[config.mk]
export PLATFORM = ihp-sg13g2
export DESIGN_NAME = vector_merge_group_sequencer
export DESIGN_NICKNAME = d
export VERILOG_FILES = /design/src/rtl/vector_merge_group_sequencer_pkg.sv /design/src/rtl/vector_writeback_tag_pipe.sv /design/src/rtl/vector_merge_group_sequencer.sv
export SDC_FILE = /design/constraint.sdc
export NUM_CORES = 1
export LEC_CHECK = 0
export BUFFER_PORTS_ARGS = -buffer_cell sg13g2_buf_2
export CELL_PAD_IN_SITES_DETAIL_PLACEMENT = 1
export CELL_PAD_IN_SITES_GLOBAL_PLACEMENT = 2
export CORE_MARGIN = 35
export CORE_UTILIZATION = 14
export CTS_BUF_LIST = sg13g2_buf_4 sg13g2_buf_8
export CTS_CLUSTER_DIAMETER = 120
export DETAILED_ROUTE_END_ITERATION = 7
export PLACE_DENSITY = 0.88
export SLEW_MARGIN = 25
export SYNTH_ARGS = -nofsm -noshare
export SYNTH_HDL_FRONTEND = slang
export SYNTH_SLANG_ARGS = --single-unit
[constraint.sdc]
create_clock -name clock -period 1.4 [get_ports clock]
set_input_delay 0.07 -clock clock [delete_from_list [all_inputs] [get_ports clock]]
set_output_delay 0.07 -clock clock [all_outputs]
set_load 0.03 [all_outputs]
[src/rtl/vector_merge_group_sequencer_pkg.sv]
// Shared types for the vector merge group sequencer: FSM states, writeback tags,
// decoded op control and the LMUL-to-group-size decode.
package vector_merge_group_sequencer_pkg;

  localparam int NUM_VREGS       = 32;
  localparam int VRF_INDEX_WIDTH = $clog2(NUM_VREGS);

  typedef enum logic [1:0] {
    IDLE  = 2'd0,
    READ  = 2'd1,
    DRAIN = 2'd2,
    ERROR = 2'd3
  } merge_sequencer_state_t;

  typedef struct packed {
    logic                       valid;
    logic [VRF_INDEX_WIDTH-1:0] index;
    logic                       last;
  } writeback_tag_t;

  // Decoded merge-op control, carried opaquely to the merge unit.
  typedef struct packed {
    logic [3:0] merge_op;
    logic       vm;
    logic [2:0] frm;
    logic [1:0] sew;
  } execution_vector_t;

  // Registers per LMUL group; fractional LMUL still occupies one register, 0 flags reserved.
  function automatic logic [3:0] vlmul_to_group_size(input logic [2:0] vlmul);
    logic [3:0] group_size;
    case (vlmul)
      3'b000:  group_size = 4'd1;
      3'b001:  group_size = 4'd2;
      3'b010:  group_size = 4'd4;
      3'b011:  group_size = 4'd8;
      3'b100:  group_size = 4'd0;
      default: group_size = 4'd1;
    endcase
    return group_size;
  endfunction

endpackage

[src/rtl/vector_writeback_tag_pipe.sv]
// Shift register of writeback tags that tracks each issued slice until its
// merge result is ready to be written back.
module vector_writeback_tag_pipe
  import vector_merge_group_sequencer_pkg::*;
#(
  parameter int DEPTH = 3
) (
  input  logic           clock,
  input  logic           reset_n,
  input  writeback_tag_t push_tag,
  output logic           head_valid,
  output writeback_tag_t tail_tag
);

  writeback_tag_t stage_reg [DEPTH];

  generate
    for (genvar gi = 0; gi < DEPTH; gi++) begin : g_stage
      if (gi == 0) begin : g_head
        always_ff @(posedge clock or negedge reset_n) begin
          if (!reset_n) begin
            stage_reg[gi] <= '0;
          end else begin
            stage_reg[gi] <= push_tag;
          end
        end
      end else begin : g_body
        always_ff @(posedge clock or negedge reset_n) begin
          if (!reset_n) begin
            stage_reg[gi] <= '0;
          end else begin
            stage_reg[gi] <= stage_reg[gi-1];
          end
        end
      end
    end
  endgenerate

  assign head_valid = stage_reg[0].valid;
  assign tail_tag   = stage_reg[DEPTH-1];

endmodule

[src/rtl/vector_merge_group_sequencer.sv]
// Issue/writeback sequencer for the vector FP merge unit: walks an LMUL register
// group one slice per cycle and retires each result slice after the unit latency.
module vector_merge_group_sequencer
  import vector_merge_group_sequencer_pkg::*;
#(
  parameter int VLEN         = 128,
  parameter int UNIT_LATENCY = 2
) (
  input  logic                       clock,
  input  logic                       reset_n,
  input  logic                       issue_valid,
  output logic                       issue_ready,
  input  execution_vector_t          execution_vector,
  input  logic [2:0]                 vlmul,
  input  logic [VRF_INDEX_WIDTH-1:0] vs2_index,
  input  logic [VRF_INDEX_WIDTH-1:0] vs1_index,
  input  logic [VRF_INDEX_WIDTH-1:0] vd_index,
  output logic                       vrf_read_enable,
  output logic [VRF_INDEX_WIDTH-1:0] vrf_read_index_a,
  output logic [VRF_INDEX_WIDTH-1:0] vrf_read_index_b,
  input  logic [VLEN-1:0]            vrf_read_data_a,
  input  logic [VLEN-1:0]            vrf_read_data_b,
  output execution_vector_t          unit_execution_vector,
  output logic [VLEN-1:0]            unit_vs2,
  output logic [VLEN-1:0]            unit_vs1,
  input  logic [VLEN-1:0]            unit_vd,
  output logic                       vrf_write_enable,
  output logic [VRF_INDEX_WIDTH-1:0] vrf_write_index,
  output logic [VLEN-1:0]            vrf_write_data,
  output logic                       done,
  output logic                       error
);

  localparam int TAG_DEPTH = 1 + UNIT_LATENCY;

  merge_sequencer_state_t     state_reg, state_next;
  logic [3:0]                 slice_reg, slice_next;
  logic [3:0]                 group_size_reg;
  logic [VRF_INDEX_WIDTH-1:0] vs2_base_reg, vs1_base_reg, vd_base_reg;
  execution_vector_t          execution_vector_reg;

  logic                       accept;
  logic [3:0]                 issue_group_size;
  logic [VRF_INDEX_WIDTH-1:0] issue_align_mask;
  logic                       issue_aligned;
  logic [VRF_INDEX_WIDTH-1:0] slice_offset;
  logic                       last_slice;
  writeback_tag_t             push_tag;
  writeback_tag_t             tail_tag;
  logic                       operand_valid;

  // Base indices must be group-aligned so base+g never leaves the register file.
  assign issue_group_size = vlmul_to_group_size(vlmul);
  assign issue_align_mask = VRF_INDEX_WIDTH'(issue_group_size - 4'd1);
  assign issue_aligned    = (issue_group_size != 4'd0)
                          && ((vs2_index & issue_align_mask) == '0)
                          && ((vs1_index & issue_align_mask) == '0)
                          && ((vd_index  & issue_align_mask) == '0);

  assign slice_offset = VRF_INDEX_WIDTH'(slice_reg);
  assign last_slice   = (slice_reg == group_size_reg - 4'd1);

  always_comb begin
    state_next       = state_reg;
    slice_next       = slice_reg;
    accept           = 1'b0;
    issue_ready      = 1'b0;
    vrf_read_enable  = 1'b0;
    vrf_read_index_a = '0;
    vrf_read_index_b = '0;
    push_tag         = '0;
    done             = 1'b0;
    error            = 1'b0;

    case (state_reg)
      IDLE: begin
        issue_ready = 1'b1;
        if (issue_valid) begin
          accept     = 1'b1;
          slice_next = '0;
          state_next = issue_aligned ? READ : ERROR;
        end
      end
      READ: begin
        vrf_read_enable  = 1'b1;
        vrf_read_index_a = vs2_base_reg + slice_offset;
        vrf_read_index_b = vs1_base_reg + slice_offset;
        push_tag.valid   = 1'b1;
        push_tag.index   = vd_base_reg + slice_offset;
        push_tag.last    = last_slice;
        if (last_slice) begin
          slice_next = '0;
          state_next = DRAIN;
        end else begin
          slice_next = slice_reg + 4'd1;
        end
      end
      DRAIN: begin
        // Completion coincides with the final slice write.
        if (tail_tag.valid && tail_tag.last) begin
          done       = 1'b1;
          state_next = IDLE;
        end
      end
      ERROR: begin
        done       = 1'b1;
        error      = 1'b1;
        state_next = IDLE;
      end
      default: begin
        state_next = IDLE;
      end
    endcase
  end

  always_ff @(posedge clock or negedge reset_n) begin
    if (!reset_n) begin
      state_reg            <= IDLE;
      slice_reg            <= '0;
      group_size_reg       <= '0;
      vs2_base_reg         <= '0;
      vs1_base_reg         <= '0;
      vd_base_reg          <= '0;
      execution_vector_reg <= '0;
    end else begin
      state_reg <= state_next;
      slice_reg <= slice_next;
      if (accept) begin
        group_size_reg       <= issue_group_size;
        vs2_base_reg         <= vs2_index;
        vs1_base_reg         <= vs1_index;
        vd_base_reg          <= vd_index;
        execution_vector_reg <= execution_vector;
      end
    end
  end

  vector_writeback_tag_pipe #(
    .DEPTH (TAG_DEPTH)
  ) u_tag_pipe (
    .clock      (clock),
    .reset_n    (reset_n),
    .push_tag   (push_tag),
    .head_valid (operand_valid),
    .tail_tag   (tail_tag)
  );

  assign unit_execution_vector = execution_vector_reg;
  assign unit_vs2              = operand_valid ? vrf_read_data_a : '0;
  assign unit_vs1              = operand_valid ? vrf_read_data_b : '0;

  assign vrf_write_enable = tail_tag.valid;
  assign vrf_write_index  = tail_tag.valid ? tail_tag.index : '0;
  assign vrf_write_data   = tail_tag.valid ? unit_vd : '0;

endmodule

**Yosys cells after proc, flatten, opt, wreduce, memory -nomap -nowiden**

Cells that the tools add are included.

- Add/subtract/negate cells: 6
- Eq/ne operators: 11
- Reductions and logical operators: 12
- Shift-type cells: 0
- Mux-type cells: 23
- Bitwise logic cells: 3
- $mul: 0
- Order comparisons: 0
- Div/mod/pow operators: 0

Operators by type and width:

| kind | number |
|---|---|
| $mux 128 | 3 |
| $pmux 4 s4 | 1 |
| $add 5x4->5 | 3 |
| $and 5x5->5 | 3 |
| $logic_not 5->1 | 3 |
| $mux 5 | 3 |
| $mux 2 | 4 |
| $mux 4 | 2 |
| $pmux 2 s4 | 1 |
| $pmux 4 s2 | 1 |
| $mux 7 | 1 |
| $eq 3x2->1 const B | 2 |
| $mux 1 | 6 |
| $ne 2x2->1 const B | 3 |
| $sub 4x1->5 const B | 1 |
| $add 4x1->4 const B | 1 |
| $eq 2x2->1 const B | 2 |
| $eq 4x4->1 | 1 |
| $logic_and 1x1->1 | 4 |
| $reduce_bool 4->1 | 1 |
| $sub 4x1->4 const B | 1 |
| $eq 3x1->1 const B | 1 |
| $eq 3x3->1 const B | 1 |
| $reduce_and 3->1 | 1 |
| 5 further kinds | 5 |

- Latch bits: 0
- Memories: 0
- Input bits: 415
- Bits in read-only memories: 0
- RAM bits: 0
- Bits in registers: 56
- Logic and storage cells: 74

**Logic depth before layout (Yosys ltp)**

Gate-level depths: netlist (run 1).

- Depth in word-level cells: 11
- Depth in mapped cells: 7
- Depth with buffers taken out: 6

**Hierarchy**

Synthesis (run 1) repeated with hierarchy kept, for this count alone.

- Cell total of the unflattened synthesis: 691
- Area total of the unflattened synthesis: 8972.1 sq um

Modules (own cells, without submodules):

| module | cells an instance | instances | area each (sq um) |
|---|---|---|---|
| vector_merge_group_sequencer | 663 | 1 | 7892.5 |
| vector_writeback_tag_pipe | 28 | 1 | 1079.6 |

**Least setup slack after synthesis (run 1)**

Ideal clock, no wire load.

- Path type: register to register
- Start: register state_reg[1]
- End: register execution_vector_reg, in the netlist unit_execution_vector[1]
- Stages on the path, launching flop included: 7
- Required time: 1.281 ns
- Buffers on the path: 3
- Setup time: 0.119 ns
- Path slack: 0.302 ns
- Data arrival time: 0.979 ns
- Cells stage by stage: dfrbpq_1 > buf_2 > nor2_1 > nand2_1 > buf_2 > buf_2 > mux2_1

- Longest elaborated chain between the ends: 2

Ends and longest elaborated chain:

| element | line | text |
|---|---|---|
| start, declared | vector_merge_group_sequencer.sv:36 | `merge_sequencer_state_t state_reg, state_next;` |
| start signal, assigned | vector_merge_group_sequencer.sv:126 | `state_reg <= state_next;` |
| $logic_not 2->1 | vector_merge_group_sequencer.sv:75 | `case (state_reg)` |
| $mux 1 | vector_merge_group_sequencer.sv:75 |  |
| end signal, assigned | vector_merge_group_sequencer.sv:133 | `execution_vector_reg <= execution_vector;` |
| end, declared | vector_merge_group_sequencer.sv:40 | `execution_vector_t execution_vector_reg;` |

Every way passes these cells.
A chain may end at the register's enable or synchronous reset.

**Worst setup path in the final report (run 1)**

- Start: register vs1_base_reg[0]
- End: output port vrf_read_index_b[4]

- Longest elaborated chain between the ends: 2

Ends and longest elaborated chain:

| element | line | text |
|---|---|---|
| start, declared | vector_merge_group_sequencer.sv:39 | `logic [VRF_INDEX_WIDTH-1:0] vs2_base_reg, vs1_base_reg, vd_base_reg;` |
| start signal, assigned | vector_merge_group_sequencer.sv:131 | `vs1_base_reg <= vs1_index;` |
| $add 5x4->5 | vector_merge_group_sequencer.sv:87 | `vrf_read_index_b = vs1_base_reg + slice_offset;` |
| $mux 5 | vector_merge_group_sequencer.sv:75 |  |
| end, declared | vector_merge_group_sequencer.sv:20 | `output logic [VRF_INDEX_WIDTH-1:0] vrf_read_index_b,` |

Every way passes these cells.

==> results.json, run 1 <==
{
  "hold_class": "in -> reg",
  "slowest_stage": "dfrbpq_1",
  "core-area_um2": 60000,
  "clk_latency_ps": 180,
  "clock_skew_ps": 5.52,
  "wl_metal3_um": 43500,
  "io_buffers": 828,
  "drv_slew": 0,
  "hpwl_um": 90100,
  "clkPwrFrac": 0.056,
  "r2r_start": "group_size_reg[3]",
  "num-nets-final": 1967,
  "synth_area_leader_cell": "and2_1",
  "wl_metal2_um": 48300,
  "layout-drive-gt1-share": 0.552,
  "cp.required_ps": 1330,
  "r2r-end": "state_reg[1]",
  "stdcell_count": 1551,
  "synth_most_common_cell": "and2_1",
  "synth_warnings": 1,
  "cp_cell_sequence": "a21o_1 -> a21oi_1 -> a21oi_2 -> a21oi_1 -> xor2_1 -> nor2_1 -> buf_2",
  "place_congestion": 0.843,
  "critical_path.max_fanout": 5,
  "power_leakage_nw": 2660,
  "setup_slack_ps": 108,
  "drt_iter0_drc": 578,
  "critPathMaxStageDelay_ps": 220,
  "worstRegToRegCells": 6,
  "cts_tree": "built",
  "crit_cells": 7,
  "htreeDepth": 3,
  "seq_area_frac_synth": 0.318,
  "grt_max_degree": 9,
  "worst-r2r-setup-slack_ps": 290,
  "synth_common_cells": "390 x and2_1, 56 x dfrbpq_1, 49 x buf_1",
  "synth_fp_nets": 1086,
  "die_w_um": 318,
  "cp-startpoint": "vs1_base_reg[0]",
  "seq_power_share": 0.227,
  "synth_top_flop_cell": "dfrbpq_1",
  "netlist_instances": 671,
  "crit_path_end_kind": "primary output",
  "pwr_density_cell_nw_per_um2": 915,
  "gr-usage-all-layers": 0.115,
  "cp.arrival_ps": 1220,
  "grt_pass1_wl_um": 114000,
  "max_freq_ghz": 0.774,
  "avgSynthCellArea_um2": 12.9,
  "finalHoldViolCount": 0,
  "dp_cells": 1541,
  "tapCellCount": 0,
  "worst_pin_slew_ps": 233,
  "swShare": 0.515,
  "area_delta_synth_final_pct": 93.2,
  "cts_buffers": 9,
  "status": "finished, final reports clean",
  "p_comb_frac": 0.718,
  "cp_top_family": "compound AO/OA/AOI/OAI gates",
  "synth_top_area_share": 0.410,
  "syn_area_um2": 8630,
  "initial_core_util": 0.144,
  "clockRootBuffer": "buf_8",
  "path_class": "reg -> out",
  "pin_count": 829,
  "cp_num_buf_inv": 1,
  "ir_drop_v": 0.0160,
  "ys_top_cells_by_area": "and2_1 41%, dfrbpq_1 32%, mux2_1 5.5%",
  "path_clk_slew_ps": 30,
  "grt_antenna_before_repair": 2,
  "synth_cell_type_count": 26,
  "clk_path_buf_depth": 2,
  "grt_pass1_vias": 8045,
  "timing.hold.ws_ps": 82.2,
  "post-cts-setup-buffers": 0,
  "final_antenna_net_count": 0,
  "slew_headroom": 0.907,
  "gr-total-overflow": 0,
  "num_vias": 8255,
  "cts.sinks": 56,
  "rows": 64,
  "largest_reg_flops": 13,
  "post-route-util": 0.278,
  "crit_end": "vrf_read_index_b[4]",
  "dieArea_um2": 101000,
  "setup_viol": 0,
  "fin_crit_ps": 1290,
  "drt-total-wl_um": 94700,
  "maxCapViolCount": 0,
  "dr_wl_metal4_um": 2860,
  "p_sw_mw": 7.85,
  "drt_first_pass_iters": 4,
  "post-route-period-util": 0.923,
  "startpoint_type": "register",
  "yosys_register_bits": 56,
  "wl_per_cell_um": 61.0,
  "drc": 0,
  "drv_fanout": 0,
  "crit_path_frequent_cell": "a21oi_1",
  "dp_slack_ps": 189,
  "viasPerCell": 5.32,
  "power.internal_mw": 7.41,
  "die_h_um": 318
}
[worst reg2reg max path, stage delays in order, from the launching register on]
cell and delay, ps:
dfrbpq_1 190, xnor2_1 120, mux2_1 190, o21ai_1 120, nand3_1 170, o21ai_1 100, a21o_1 100
[cells in the final DEF, fill, tap and decap left out]
cell	count
a21oi_1	7
nand2_1	20
a21o_1	5
antennanp	1
buf_1	89
a21oi_2	3
a221oi_1	3
buf_2	838
and3_1	3
nand3b_1	1
o21ai_1	12
mux2_1	26
nand4_1	2
and2_1	390
dfrbpq_2	3
dfrbpq_1	53
nand3_1	1
or2_1	8
buf_4	2
nor2b_1	2
nor3_1	3
buf_8	10
xor2_1	7
nand2b_1	5
inv_1	4
nor2_1	27
xnor2_1	22
a22oi_1	2
nor4_1	2
[area by class of cell]
cell class              instances  area (µm²)
clock buffers                   9         212
diodes                          1        5.44
repair buffers                930        8300
inverters                       4        21.8
flip-flops and latches         56        2750
fillers                      4791       43400
multi-input cells             551        5380
[how the worst min path moves through the flow]
stage,cells past startpoint,end,slack [ps],from
2_1_floorplan,0,group_size_reg[0],170,reset_n
3_3_place_gp,0,u_tag_pipe.stage_reg[12],180,u_tag_pipe.stage_reg[19]
3_5_place_dp,0,u_tag_pipe.stage_reg[10],180,u_tag_pipe.stage_reg[17]
4_1_cts,2,unit_execution_vector[5],70,execution_vector[5]
5_1_grt,2,unit_execution_vector[5],60,execution_vector[5]
6_report,2,unit_execution_vector[5],80,execution_vector[5]
[cells by family (layout without fill, tap and decap cells)]
family,Yosys count,after routing,share of synthesized area
AND/OR/NAND/NOR,464,464,0.480
buffers and inverters,64,943,0.0601
flip-flops,56,56,0.318
AO/OA/AOI/OAI,32,32,0.0380
XOR/XNOR,29,29,0.0488
multiplexers,26,26,0.0547
other,0,1,0
[timing repair]
action,4_1_cts,5_1_grt
gates cloned,0,0
gates resized for setup,1,7
setup endpoints to repair,7,18
hold endpoints to repair,0,0
hold buffers,0,0
[power by group through the flow]
stage / sequential, mW / clock [mW] / combinational, mW
floorplan: 3.42 / 0 / 6.05
global placement: 3.46 / 0 / 10.8
detailed placement: 3.49 / 0 / 10.9
CTS: 3.47 / 0.868 / 11.0
global route: 3.53 / 0.919 / 11.6
finish: 3.46 / 0.850 / 11.0
[per-stage QoR]
stage                     setup TNS (ps)  power (mW)  instance area (µm²)
final                                  0        15.3                16700
after global routing               -21.4        16.0                16700
after CTS                              0        15.3                16600
after detailed placement               0        14.4                16400
after global placement                 0        14.3                16400
after floorplan                        0        9.47                 8630
[layer usage]
metal / share of wire / global-route usage
Metal2: 0.51 / 0.277
Metal4: 0.030 / 0.00470
Metal3: 0.46 / 0.188
Metal5: 0.00054 / 0.000201
(Power assumes the default switching activity.)
==> run 2: changes to the inputs <==
--- a/config.mk
+++ b/config.mk
@@ -9,12 +9,13 @@
 export CELL_PAD_IN_SITES_DETAIL_PLACEMENT = 1
 export CELL_PAD_IN_SITES_GLOBAL_PLACEMENT = 2
 export CORE_MARGIN = 35
-export CORE_UTILIZATION = 14
+export CORE_UTILIZATION = 15
 export CTS_BUF_LIST = sg13g2_buf_4 sg13g2_buf_8
 export CTS_CLUSTER_DIAMETER = 120
 export DETAILED_ROUTE_END_ITERATION = 7
-export PLACE_DENSITY = 0.88
+export PLACE_DENSITY = 0.9
 export SLEW_MARGIN = 25
 export SYNTH_ARGS = -nofsm -noshare
 export SYNTH_HDL_FRONTEND = slang
+export SYNTH_HIERARCHICAL = 1
 export SYNTH_SLANG_ARGS = --single-unit
==> results.json, run 2 <==
{
  "grt_max_degree": 9,
  "clock_skew_ps": 4.77,
  "hold_class": "in -> reg",
  "path_clk_slew_ps": 30,
  "layout-drive-gt1-share": 0.549,
  "gr-usage-all-layers": 0.104,
  "synth_warnings": 4,
  "ir_drop_v": 0.0104,
  "setup_slack_ps": 72.7,
  "netlist_instances": 691,
  "hpwl_um": 79500,
  "startpoint_type": "register",
  "die_h_um": 315,
  "num_antenna_cells": 0,
  "cts_buffers": 9,
  "seq_area_frac_synth": 0.306,
  "final_cell_area_um2": 16900,
  "crit_path_end_kind": "primary output",
  "fin_crit_ps": 1330,
  "grt_pass1_vias": 8484,
  "holdBufCountCts": 0,
  "min_path_cells": 3,
  "synth_top_flop_cell": "dfrbpq_1",
  "placed_area_um2": 16600,
  "io_buffers": 828,
  "ys_top_cells_by_area": "and2_1 40%, dfrbpq_1 31%, mux2_1 4.7%",
  "gr-total-overflow": 0,
  "pin_count": 829,
  "clk_path_buf_depth": 2,
  "setup_viol": 0,
  "synth_fp_nets": 1106,
  "drc": 0,
  "maxCapViolCount": 0,
  "place_congestion": 0.752,
  "drt-total-wl_um": 84400,
  "final_common_cell": "buf_2",
  "worstRegToRegCells": 4,
  "num_vias": 8492,
  "synth_top_area_share": 0.398,
  "viasPerCell": 5.41,
  "synth_cell_type_count": 32,
  "cp.required_ps": 1330,
  "slew_headroom": 0.917,
  "cts.sinks": 56,
  "pwr_density_cell_nw_per_um2": 883,
  "grt_pass1_wl_um": 103000,
  "status": "finished, final reports clean",
  "clk_latency_ps": 180,
  "path_class": "reg -> out",
  "core-area_um2": 58200,
  "synth_area_leader_cell": "and2_1",
  "syn_area_um2": 8970,
  "drv_slew": 0,
  "cp.arrival_ps": 1260,
  "cts_tree": "built",
  "initial_core_util": 0.154,
  "yosys_register_bits": 56,
  "worst-r2r-setup-slack_ps": 210,
  "drv_fanout": 0,
  "grt_antenna_before_repair": 0,
  "post-route-period-util": 0.948,
  "wl_per_cell_um": 53.7,
  "die_w_um": 315,
  "clockRootBuffer": "buf_8",
  "finalHoldViolCount": 0,
  "dp_cells": 1557,
  "dieArea_um2": 99000,
  "worst_pin_slew_ps": 208,
  "stdcell_count": 1571,
  "timing.hold.ws_ps": 73.9,
  "htreeDepth": 3,
  "critical_path.max_fanout": 8,
  "avgSynthCellArea_um2": 13.0,
  "synth_common_cells": "394 x and2_1, 56 x dfrbpq_1, 55 x buf_1",
  "max_freq_ghz": 0.753,
  "final_cell_mix": "835 x buf_2, 394 x and2_1, 101 x buf_1, 50 x dfrbpq_1",
  "dp_slack_ps": 205,
  "num-nets-final": 1988,
  "synth_most_common_cell": "and2_1",
  "drt_first_pass_iters": 4,
  "post-route-util": 0.290,
  "area_delta_synth_final_pct": 88.2,
  "tapCellCount": 0,
  "drt_iter0_drc": 586,
  "final_antenna_net_count": 0,
  "rows": 63,
  "power_leakage_nw": 2530,
  "rsz0062_at_grt": "yes",
  "largest_reg_flops": 13
}
[run 2: cell types whose count changed in the layout (fill, tap and decap cells not counted), sizes merged, moves of 7 or more]
| cell | change |
|---|---|
| buf | +12 |
| or2 | -8 |
| a21oi | +7 |
| inv | +7 |
| nand2 | -7 |
| nor3 | +7 |
[run 2: routing by layer]
metal	vias to the layer above	global-route usage	routed length, µm
Metal5	-	0.00132	276
Metal4	12	0.00557	3000
Metal3	270	0.156	35200
Metal2	4274	0.266	45900
Metal1	3936	-	-
[run 2: path summary, 6_finish.rpt]
check,start,endpoint
setup / recovery,slice_reg[0],vrf_read_index_b[4]
hold / removal,vs1_index[2],vs1_base_reg[2]
setup reg to reg,state_reg[1],unit_execution_vector[4]
hold reg to reg,u_tag_pipe/stage_reg[13],u_tag_pipe/tail_tag[6]
max in group asynchronous,reset_n,u_tag_pipe/stage_reg[14]
min in group asynchronous,reset_n,unit_execution_vector[9]
[run 2: logic make-up (layout without fill, tap and decap cells)]
logic type,count (synthesis),count (layout),share of synthesized area
and+or+nand+nor,463,463,0.468
muxes,24,24,0.0487
buffers and inverters,82,962,0.0888
DFF,56,56,0.306
AOI/OAI and AO/OA,40,40,0.0469
xor gates and xnor gates,26,26,0.0421
[run 2: through the flow]
| step | power (mW) | setup TNS (ps) |
|---|---|---|
| 5_1_grt | 15.8 | -50.5 |
| 6_report | 14.9 | 0 |
| 3_5_place_dp | 14.1 | 0 |
| 2_1_floorplan | 9.68 | 0 |
| 4_1_cts | 15.0 | 0 |
| 3_3_place_gp | 13.9 | 0 |
[run 2: cell type report]
cell class              count  area [µm²]
clock buffers               9         212
inverters                  11        59.9
flip-flops and latches     56        2750
repair buffers            942        8420
multi-input cells         553        5440
fillers                  4608       41300
[run 2: critical path, stage by stage, from the launching register on]
cell	delay, ps
dfrbpq_2	230
nand3_1	160
buf_1	110
a22oi_1	100
a21oi_1	110
or3_1	140
a21oi_1	90
buf_4	140
[run 2: where the power goes]
group | internal (mW) | switching (mW)
registers | 3.13 | 0.373
clock network | 0.473 | 0.372
logic | 3.82 | 6.73
[run 2: what timing repair did]
action / in CTS / in global routing
endpoints found under the setup margin: 0 / 11
setup buffers: 0 / 5
resized for setup: 0 / 12
